File: src/rtl/bcd_step_counter.sv
// Prescaled single-digit BCD counter with load, enable, tick and carry for cascading.
// Define BCD_DOWN_EN to add the dir port and down-counting (carry then also marks 0->9 borrows).
module bcd_step_counter #(
  parameter int unsigned PRESCALE = 10
) (
  input  logic       clk,
  input  logic       rst,
  input  logic       en,
  input  logic       load,
  input  logic [3:0] load_val,
`ifdef BCD_DOWN_EN
  input  logic       dir,
`endif
  output logic       A,
  output logic       B,
  output logic       C,
  output logic       D,
  output logic       tick,
  output logic       carry
);

  localparam int unsigned PcntW = (PRESCALE > 1) ? $clog2(PRESCALE) : 1;
  localparam logic [PcntW-1:0] PcntMax = PcntW'(PRESCALE - 1);

  logic [PcntW-1:0] pcnt_q, pcnt_d;
  logic [3:0]       dig_q, dig_d;
  logic             tick_q, tick_d;
  logic             carry_q, carry_d;

  logic [3:0]       dig_step;
  logic             dig_wrap;

  // Value the digit would take on a step, and whether that step wraps.
  always_comb begin
    dig_step = dig_q + 4'd1;
    dig_wrap = 1'b0;
`ifdef BCD_DOWN_EN
    if (dir) begin
      if (dig_q == 4'd0 || dig_q > 4'd9) begin
        dig_step = 4'd9;
        dig_wrap = (dig_q == 4'd0);
      end else begin
        dig_step = dig_q - 4'd1;
      end
    end else if (dig_q >= 4'd9) begin
      dig_step = 4'd0;
      dig_wrap = 1'b1;
    end
`else
    if (dig_q >= 4'd9) begin
      dig_step = 4'd0;
      dig_wrap = 1'b1;
    end
`endif
  end

  always_comb begin
    pcnt_d  = pcnt_q;
    dig_d   = dig_q;
    tick_d  = 1'b0;
    carry_d = 1'b0;
    if (load) begin
      // Non-BCD load values are replaced by zero so the digit never leaves 0..9.
      dig_d  = (load_val <= 4'd9) ? load_val : 4'd0;
      pcnt_d = '0;
    end else if (en) begin
      if (pcnt_q == PcntMax) begin
        pcnt_d  = '0;
        tick_d  = 1'b1;
        dig_d   = dig_step;
        carry_d = dig_wrap;
      end else begin
        pcnt_d = pcnt_q + 1'b1;
      end
    end
  end

  always_ff @(posedge clk) begin
    if (rst) begin
      pcnt_q  <= '0;
      dig_q   <= 4'd0;
      tick_q  <= 1'b0;
      carry_q <= 1'b0;
    end else begin
      pcnt_q  <= pcnt_d;
      dig_q   <= dig_d;
      tick_q  <= tick_d;
      carry_q <= carry_d;
    end
  end

  assign {A, B, C, D} = dig_q;
  assign tick         = tick_q;
  assign carry        = carry_q;

endmodule
File: config.mk
export PLATFORM = asap7
export DESIGN_NAME = bcd_step_counter
export DESIGN_NICKNAME = d
export VERILOG_FILES = /design/src/rtl/bcd_step_counter.sv
export SDC_FILE = /design/constraint.sdc
export NUM_CORES = 1
export LEC_CHECK = 0
export ABC_CLOCK_PERIOD_IN_PS = 220
export BUFFER_PORTS_ARGS = -buffer_cell BUFx4_ASAP7_75t_R
export CORE_AREA = 3 3 8 8.2
export CORNER = TC
export DETAILED_ROUTE_END_ITERATION = 8
export DIE_AREA = 0 0 11 11.2
export HOLD_SLACK_MARGIN = 3.0
export PLACE_DENSITY = 0.62
export SLEW_MARGIN = 25
export SYNTH_ARGS = -nofsm -noshare
export SYNTH_HDL_FRONTEND = slang
export SYNTH_SLANG_ARGS = --single-unit
export TNS_END_PERCENT = 20
File: constraint.sdc
# times in ps, capacitances in fF
create_clock -name clk -period 220 [get_ports clk]
set_input_delay 22 -clock clk [delete_from_list [all_inputs] [get_ports clk]]
set_output_delay 22 -clock clk [all_outputs]
set_load 5 [all_outputs]
# Yosys cells after proc, flatten, opt, wreduce, memory -nomap -nowiden
# Index checks and enable logic that the tools add are counted.
# W data, S select, Z words.
# totals
reg_bits	10
latch_bits	0
mem_bits_rw	0
mem_bits_ro	0
input_bits	8
word_cells	25
n_memories	0
# op_classes
addsub	2
multipliers	0
n_div	0
n_lt_le_gt_ge	2
eq_ne	1
n_shift	0
muxes	8
bitwise_logic	2
n_reduce_logical	6
# op_table
op	n
$mux W4	6
$add A4 B1 Y4 const B	2
$eq A4 B4 Y1 const B	1
$ge A4 B4 Y1 const B	1
$le A4 B4 Y1 const B	1
$reduce_bool A2 Y1	2
$reduce_or A4 Y1	1
$reduce_or A3 Y1	1
$mux W1	2
$not A1 Y1	2
$reduce_and A2 Y1	1
$reduce_or A2 Y1	1

# Logic depth before layout (Yosys ltp)
# Gate-level depths: netlist (run 1).
# logic_depth
depth_word	5
mapped_depth	5

# Worst setup path before layout (run 1)
# No wires, ideal clock.
# synth_timing
kind	register to register
start	register pcnt_q[3]
end	register dig_q[2]
t_arrival_ps	182.8
required_ps	199.5
slack_ps	16.8
stages_incl_launch_ff	5
synth_period_minus_slack_ps	203.2
path_cell_list	DFFHQNx1 > INVx1 > AND5x1 > OR3x1 > AND4x2
# synth_between
elab_chain_len	3
# synth_rtl
item	line	rtl
from (decl)	25	logic [PcntW-1:0] pcnt_q, pcnt_d;
from (signal assigned)	85	pcnt_q <= pcnt_d;
$eq A4 B4 Y1	67	if (pcnt_q == PcntMax) begin
$reduce_bool A2 Y1 (no line)	n/a	
$reduce_and A2 Y1 (no line)	n/a	
to (signal assigned)	86	dig_q <= dig_d;
to (decl)	26	logic [3:0] dig_q, dig_d;
# Every way passes these cells.
# A chain may end at the register's enable or synchronous reset.

# Final worst setup path (run 1)
# layout_timing
start	register pcnt_q[2]
end	register dig_q[0]
# The elaborated chain is that of the path after synthesis.

==> qor.csv, run 1 <==
metric,value,unit
CTS Buf Count,3,
Worst path max stage delay,67,ps
Crit path buffers/inverters,1,
final global-route overflow total,0,
Post-DRT Antenna Nets,0,
count of cell types in the netlist,23,
fraction of registers with async set or reset after synthesis,0,
I/O Pins,14,
final worst path period share,0.948,
Power Density,10500,nW/um2
port buffer count,13,
die area,123,um2
Hold EP,pcnt_q[0],
Row Count,18,
crit path max-delay cell type,DFFHQNx1,
"Hold Vio Cnt, Final",0,
Max transition margin,0.845,
Max Cap Viol,0,
Area Growth Syn to Fin,31.9,%
vias in the first global route,649,
largest family of logic cells by synthesized area,simple AND/OR/NAND/NOR gates,
fmax,4790,MHz
Post-Syn Instances,68,
critical-path maximum fanout,4,
CTS max path bufs,2,
WP data required,257,ps
XOR/XNOR share of the synthesized area,0.0392,
WP data arrival,246,ps
Slew Limit Fails,0,
share of layout cells above drive strength 1,0.476,
clock-pin slew of the registers on the worst-case setup and hold paths,20,ps
Worst R2R End,dig_q[0],
first-pass GRT wire length,289,um
Peak supply drop,3080,uV
Period minus WS final,209,ps
drt via density,5.40,
multi-input logic area,4.52,um2
fillers,143,
hold_sp,en,
placer congestion estimate,0.460,
worst-margin pin slew,49.5,ps
clk root buf,BUFx2,
synthesized cell area,8.18,um2
syn_nets,76,
Initial Util,0.339,
n_diodes,0,
total track usage,0.0190,
Hold Path Depth,2,
RR Startpoint,pcnt_q[2],
clock sink count,10,
adder-cell share of the synthesized area,0,
Avg Inst Size Synth,0.120,um2
post-synthesis simple-gate area fraction,0.283,
non-filler cells in the finished layout,120,
die extent in y,11.2,um
sequential area share after synthesis,0.357,
Setup Viol. Count Final,0,
DP Cell Count,117,
CP top delay family,simple AND/OR/NAND/NOR gates,
Die Wd,11,um
Hold/Removal Path Class,input port to flip-flop,
kind of critical path,flip-flop to flip-flop,
#FFs+latches synth,10,
Skew-Pair Late Insertion Delay,40,ps
r2r worst-path depth,4,
CP Capture Type,flip-flop,
PnR Total Power,114,uW
Routed Wire Length,185,um
DRC Markers,0,
post-synthesis compound-gate area fraction,0.230,
clock skew,2.53,ps
drt initial violations,9,
post-layout util,0.447,
Final #Nets,94,
share of the synthesized area in the top cell type,0.357,
Post-synth top flop,DFFHQNx1,
drt first pass iters,2,
"area leader, netlist",DFFHQNx1,
HPWL Detailed,158,um
synth top area cells,"DFFHQNx1, OR3x1, OA21x2",
static leakage,9.69,nW
unrepaired setup endpoints after global routing,false,
pin count of the biggest net entering global routing,11,
post-CTS resize count,0,
"reg-to-reg slack, setup",11,ps
CP Cell Sequence,INVx2 > OR5x1 > AND2x2 > OA211x2,
CTS tree,done,
outcome,finished clean,
Startpoint Class,flip-flop,
hold slack final,17.3,ps
buffer count from post-CTS setup fixing,0,
H-tree levels,1,
TNS Setup,0,ps
yosys synthesis warning count,1,
CTS Hold Buffers Added,0,
drt wl/cell,1.54,um
"top cells by count, synth","DFFHQNx1, INVx1, OR3x1",
Seq. cell area,2.92,um2
via count,648,
Core ar.,24.1,um2
## area by class of cell
| cell class | instances | area share |
|---|---|---|
| Multi-Input combinational cell | 43 | 0.419 |
| Timing Repair Buffer | 14 | 0.131 |
| Tap cell | 36 | 0.0973 |
| Sequential cell | 10 | 0.270 |
| Inverter | 14 | 0.0622 |
| Clock buffer | 3 | 0.0203 |
## state kept, by name, summed over array words and instances (netlist names)
name / cells
tick: 1
pcnt_q: 4
dig_q: 4
carry: 1
## where the power goes
| group | leakage (nW) | internal, mW | switching [mW] |
|---|---|---|---|
| clock network | 0.205 | 0.0141 | 0.0181 |
| logic | 7.26 | 0.0125 | 0.0110 |
| registers | 2.22 | 0.0556 | 0.00227 |
| total | 9.69 | 0.0821 | 0.0314 |
## cell families (layout without fill, tap and decap cells)
logic type / Yosys count / in the layout
compound gates: 17 / 17
xor+xnor: 2 / 2
buf+inv: 15 / 31
flops: 10 / 10
simple gates: 24 / 24
## cell usage in the layout (no fill, tap or decap)
master	instances
AOI211x1	1
AND4x1	1
AND4x2	2
INVx2	4
OAI21x1	3
INVx1	10
XNOR2x2	1
OR4x1	1
AND2x2	5
OR3x1	8
AND2x4	1
AND3x1	1
OA21x2	5
NOR2x1	2
AO32x1	2
AND5x1	1
BUFx3	1
OR5x1	1
AO21x1	3
DFFHQNx1	10
AND3x2	1
OA211x2	3
XOR2x2	1
BUFx2	3
BUFx4	13
## worst max path at each step
| stage | start | to | slack (ps) | depth (start not counted) |
|---|---|---|---|---|
| 6_report | pcnt_q[2] | dig_q[0] | 11 | 4 |
| 5_1_grt | pcnt_q[2] | dig_q[1] | 6 | 4 |
| 4_1_cts | pcnt_q[2] | dig_q[1] | 12 | 4 |
| 3_5_place_dp | pcnt_q[3] | dig_q[2] | 11 | 4 |
| 3_3_place_gp | pcnt_q[3] | dig_q[2] | 12 | 4 |
| 2_1_floorplan | pcnt_q[3] | dig_q[2] | 17 | 4 |
## layer usage
| metal | routed length [um] | share of wire | track usage |
|---|---|---|---|
| M5 | 20 | 0.11 | 0.0152 |
| M3 | 88 | 0.48 | 0.0368 |
| M7 | 0 | 0 | 0 |
| M4 | 10 | 0.054 | 0.0109 |
| M2 | 66 | 0.36 | 0.0308 |
| M6 | 0 | 0 | 0 |
## stage by stage
step	setup slack (ps)	cell area [um2]
6_report	11.4	10.8
5_1_grt	6.45	10.8
4_1_cts	11.7	10.8
3_5_place_dp	11.3	10.6
3_3_place_gp	12.5	10.6
2_1_floorplan	16.8	8.18
No activity file was read; power rests on OpenSTA's default activity.
==> inputs of run 2 (changes only) <==
Settings changed: ABC_CLOCK_PERIOD_IN_PS 220 to 180, PLACE_DENSITY 0.62 to 0.64.
Clock period 220 ps to 180 ps, I/O delays scaled along.
==> run 2 against run 1 <==
- the flow now finishes with violations (negative setup slack)
- setup slack worse by 24 ps
- clock skew is 0.37 ps lower
- non-clock buffer count rose by 13
- register-to-register slack got worse by 24 ps
- worst hold slack got worse by 4.0 ps
- maximum frequency rose by 8.3%
- core utilization is 6.9 points higher
- sequential cell count is the same
==> qor.csv, run 2 (synthesized netlist as in run 1, its figures left out) <==
metric,value,unit,change
outcome,"complete, but fails checks",,
failing checks,negative setup slack,,
share of layout cells above drive strength 1,0.582,,+0.105
drt initial violations,14,,+5
largest registers,"dig_q (4), pcnt_q (4)",,
CTS Hold Buffers Added,0,,unchanged
n_diodes,0,,unchanged
drt wl/cell,1.42,um,-8.0%
clock-pin slew of the registers on the worst-case setup and hold paths,21,ps,about the same
final worst path period share,1.07,,+0.122
drt via density,5.19,,-4.0%
clock skew,2.17,ps,-0.368 ps
pin count of the biggest net entering global routing,11,,unchanged
Max transition margin,0.868,,+0.0229
critical-path maximum fanout,4,,unchanged
vias in the first global route,657,,+1.2%
Slew Limit Fails,0,,unchanged
WP data arrival,228,ps,-18 ps
Skew-Pair Late Insertion Delay,40,ps,about the same
Post-DRT Antenna Nets,0,,unchanged
HPWL Detailed,158,um,+0.38%
CTS tree,done,,
M2 WL,70,um,+6.1%
CTS Buf Count,3,,unchanged
clk root buf,BUFx2,,
Area Growth Syn to Fin,52.2,%,
Final #Nets,107,,+14%
final global-route overflow total,0,,unchanged
post-layout util,0.516,,+0.0688
Routed Wire Length,190,um,+2.7%
Power Density,12600,nW/um2,+20%
drt first pass iters,2,,unchanged
first-pass GRT wire length,307,um,+6.2%
Initial Util,0.339,,unchanged
hold slack final,13.3,ps,-3.96 ps
kind of critical path,flip-flop to flip-flop,,
M4 wire len,16,um,+60%
"commonest cells after routing, fill and taps aside","BUFx3, DFFHQNx1, BUFx4",,
die extent in y,11.2,um,unchanged
H-tree levels,1,,unchanged
via count,695,,+7.3%
Row Count,18,,unchanged
Startpoint Class,flip-flop,,
static leakage,12.8,nW,+32%
Setup Viol. Count Final,8,,+8
CP Capture Type,flip-flop,,
unrepaired setup endpoints after global routing,true,,
die area,123,um2,unchanged
Max Cap Viol,0,,unchanged
DRC Markers,0,,unchanged
clock sink count,10,,unchanged
Die Wd,11,um,unchanged
Core ar.,24.1,um2,unchanged
WL M3,90,um,+2.3%
WP data required,216,ps,-42 ps
I/O Pins,14,,unchanged
placer congestion estimate,0.480,,+4.3%
"commonest non-fill, non-tap cell in the layout",BUFx3,,
fmax,5190,MHz,+8.3%
"Hold Vio Cnt, Final",0,,unchanged
CTS max path bufs,2,,unchanged
port buffer count,13,,unchanged
Hold/Removal Path Class,input port to flip-flop,,
total track usage,0.0200,,+0.00105
Period minus WS final,193,ps,-16.0 ps
Peak supply drop,4990,uV,+62%
worst-margin pin slew,42.2,ps,-7.34 ps
Final WS setup,-12.6,ps,-24.0 ps
run 2: cell count changes in the layout (fill, tap and decap cells not counted), sizes merged:
| cell | delta |
|---|---|
| BUF | +14 |
run 2: final cells by class:
type                            instances  area [um2]
Sequential cell                        10        2.92
Inverter                               14       0.729
Timing Repair Buffer                   27        2.73
Clock buffer                            4       0.335
Multi-Input combinational cell         43        4.69
Tap cell                               36        1.05
Fill cell                             129        11.7
run 2: through the flow:
step	power (mW)	worst slack (ps)	TNS, ps	instances	instance area (um2)
after floorplan	0.0921	-11.3	-51.2	68	8.38
after global placement	0.106	-17.7	-77.5	125	11.5
after detailed placement	0.106	-16.7	-79.2	125	11.5
after CTS	0.157	-12.4	-61.3	134	12.3
after global routing	0.162	-17.0	-96.1	134	12.5
final	0.157	-12.6	-60.1	134	12.5
run 2: path summary, 6_finish.rpt:
check            start         to  slack [ps]  cells past startpoint
max          pcnt_q[1]   dig_q[1]         -13                      4
min                 en  pcnt_q[0]          13                      2
max reg2reg  pcnt_q[1]   dig_q[1]         -13                      4
min reg2reg   dig_q[3]      carry          85                      3
run 2: per-layer routing:
metal | up-vias | GRT usage | part of all wire
M7 | - | 0 | 0
M6 | 0 | 0 | 0
M5 | 0 | 0.00857 | 0.063
M4 | 9 | 0.0132 | 0.084
M3 | 37 | 0.0378 | 0.47
M2 | 352 | 0.0385 | 0.37
M1 | 297 | - | -
run 2: critical path, stage by stage, from the launching register on:
cell and delay [ps]:
DFFHQNx1 59, INVx2 11, OR5x1 58, AND2x2 29, OA211x2 31
run 2: timing repair:
action / in CTS / in global routing
pin swaps: 4 / 3
resized for setup: 5 / 5
setup endpoints to repair: 10 / 10
setup buffers: 5 / 0
run 2: where the power goes:
part	switching (mW)	internal, mW	total, mW
registers	0.00216	0.0678	0.0700
clock network	0.0238	0.0272	0.0510
logic	0.0157	0.0201	0.0358
==> inputs of run 3 (changes only) <==
Settings changed: CORE_AREA 3 3 8 8.2 to 3 3 7.2 9.1, DIE_AREA 0 0 11 11.2 to 0 0 10.2 12.1.
==> run 3 against run 2 <==
- the flow still finishes with violations (negative setup slack)
- setup slack worse by 1.6 ps
- via count is 0.72% higher
- core utilization is 1.6 points higher
- die area is 0.18% higher
- maximum frequency is 0.82% lower
- power is 7.9% lower
- clock skew hardly changed
- worst hold slack better by 1.7 ps
==> qor.csv, run 3 (synthesized netlist as in run 1, its figures left out) <==
metric,value,unit,change
CTS Buf Count,3,,unchanged
H-tree levels,1,,unchanged
Final WS setup,-14.2,ps,-1.59 ps
Row Count,21,,+3
WP data required,216,ps,about the same
Clock power frac,0.263,,-0.062
pin count of the biggest net entering global routing,11,,unchanged
placer congestion estimate,0.519,,+8.2%
share of layout cells above drive strength 1,0.577,,-0.00431
"commonest non-fill, non-tap cell in the layout",BUFx3,,
drt initial violations,15,,+1
Max transition margin,0.833,,-0.0354
Final #Nets,107,,unchanged
sequential share of power,0.488,,+0.041
Combinational Power Share,0.250,,+0.022
Skew-Pair Late Insertion Delay,39,ps,about the same
unrepaired setup endpoints after global routing,true,,
largest registers,"dig_q (4), pcnt_q (4)",,
die area,123,um2,+0.18%
HPWL Detailed,163,um,+3.2%
outcome,"complete, but fails checks",,
Startpoint Class,flip-flop,,
total track usage,0.0194,,-0.000612
Initial Util,0.347,,+0.00816
worst-margin pin slew,53.5,ps,+11.3 ps
Routed Wire Length,194,um,+2.1%
clk root buf,BUFx2,,
Core ar.,23.6,um2,-2.4%
via count,700,,+0.72%
hold slack final,15.1,ps,+1.74 ps
non-filler cells in the finished layout,139,,+3.7%
Power Density,11500,nW/um2,-8.5%
WP data arrival,230,ps,+2 ps
Int Pwr,106,uW,-8.1%
first-pass GRT wire length,296,um,-3.6%
Max Cap Viol,0,,unchanged
CP Capture Type,flip-flop,,
DRC Markers,0,,unchanged
CTS max path bufs,2,,unchanged
fmax,5150,MHz,-0.82%
drt wl/cell,1.40,um,-1.6%
clock skew,2.16,ps,-0.00505 ps
clock sink count,10,,unchanged
final worst path period share,1.08,,+0.00881
Period minus WS final,194,ps,+1.59 ps
Post-DRT Antenna Nets,0,,unchanged
Die Wd,10.2,um,-7.3%
Area Growth Syn to Fin,53.3,%,
clock-pin slew of the registers on the worst-case setup and hold paths,18,ps,-3 ps
cell area after layout,12.5,um2,+0.70%
Setup Viol. Count Final,9,,+1
kind of critical path,flip-flop to flip-flop,,
"commonest cells after routing, fill and taps aside","BUFx3, DFFHQNx1, BUFx4",,
switching power share of the total,0.268,,+0.00201
final global-route overflow total,0,,unchanged
I/O Pins,14,,unchanged
"reg-to-reg slack, setup",-14,ps,-2 ps
Psw,38.7,uW,-7.2%
drt via density,5.04,,-2.9%
failing checks,negative setup slack,,
drt first pass iters,2,,unchanged
Hold/Removal Path Class,input port to flip-flop,,
DP Area,11.6,um2,+1.5%
vias in the first global route,692,,+5.3%
CTS tree,done,,
static leakage,12.7,nW,-0.80%
die extent in y,12.1,um,+8.0%
CTS Hold Buffers Added,0,,unchanged
"Hold Vio Cnt, Final",0,,unchanged
port buffer count,13,,unchanged
critical-path maximum fanout,5,,+1
DP Cell Count,131,,+4.8%
Peak supply drop,3990,uV,-20%
n_diodes,0,,unchanged
Slew Limit Fails,0,,unchanged
==> run 3: critical path, cell delays in order, from the launching register on <==
cell,delay [ps]
DFFHQNx1,65
INVx2,16
AND5x2,48
BUFx3,21
AOI211x1,15
OA21x2,26
==> run 3: per-stage QoR <==
step / setup WS (ps) / power, mW / util / setup TNS, ps
floorplan: -11.3 / 0.0921 / - / -51.2
global placement: -20.1 / 0.106 / 0.494 / -81.0
detailed placement: -19.9 / 0.106 / 0.494 / -89.9
CTS: -15.8 / 0.144 / 0.524 / -75.0
global route: -19.3 / 0.149 / 0.532 / -108
finish: -14.2 / 0.144 / 0.532 / -63.6
==> run 3: metal layers <==
metal	vias up	part of all wire	GRT usage	wire length, um
M1	296	-	-	-
M2	362	0.36	0.0343	70
M3	30	0.48	0.0375	93
M4	12	0.082	0.0114	16
M5	0	0.067	0.0121	13
M6	0	0	0	0
M7	-	0	0	0
==> run 3: power by group through the flow <==
stage	combinational [mW]	clock, mW	sequential [mW]
3_5_place_dp	0.0325	0	0.0731
2_1_floorplan	0.0189	0	0.0732
5_1_grt	0.0377	0.0411	0.0703
6_report	0.0361	0.0380	0.0704
3_3_place_gp	0.0325	0	0.0731
4_1_cts	0.0356	0.0384	0.0704
==> run 3: worst paths after layout <==
| kind | start | endpoint | cells after the start |
|---|---|---|---|
| worst min-delay path | en | pcnt_q[0] | 2 |
| worst min register to register | pcnt_q[0] | pcnt_q[0] | 2 |
| worst max-delay path | pcnt_q[0] | dig_q[3] | 5 |
| worst max register to register | pcnt_q[0] | dig_q[3] | 5 |
==> run 3: final cells by class <==
| class | instances | area [um2] |
|---|---|---|
| sequential | 10 | 2.92 |
| fill | 132 | 11.0 |
| tap | 42 | 1.22 |
| inverter | 14 | 0.700 |
| multi-input combinational | 43 | 4.69 |
| clock buffer | 3 | 0.219 |
| timing repair buffer | 27 | 2.78 |
==> run 3: what timing repair did <==
item,CTS,global route
hold endpoints to repair,0,0
gates resized for setup,7,2
pin swaps,4,0
setup buffers,4,1
setup endpoints to repair,10,10
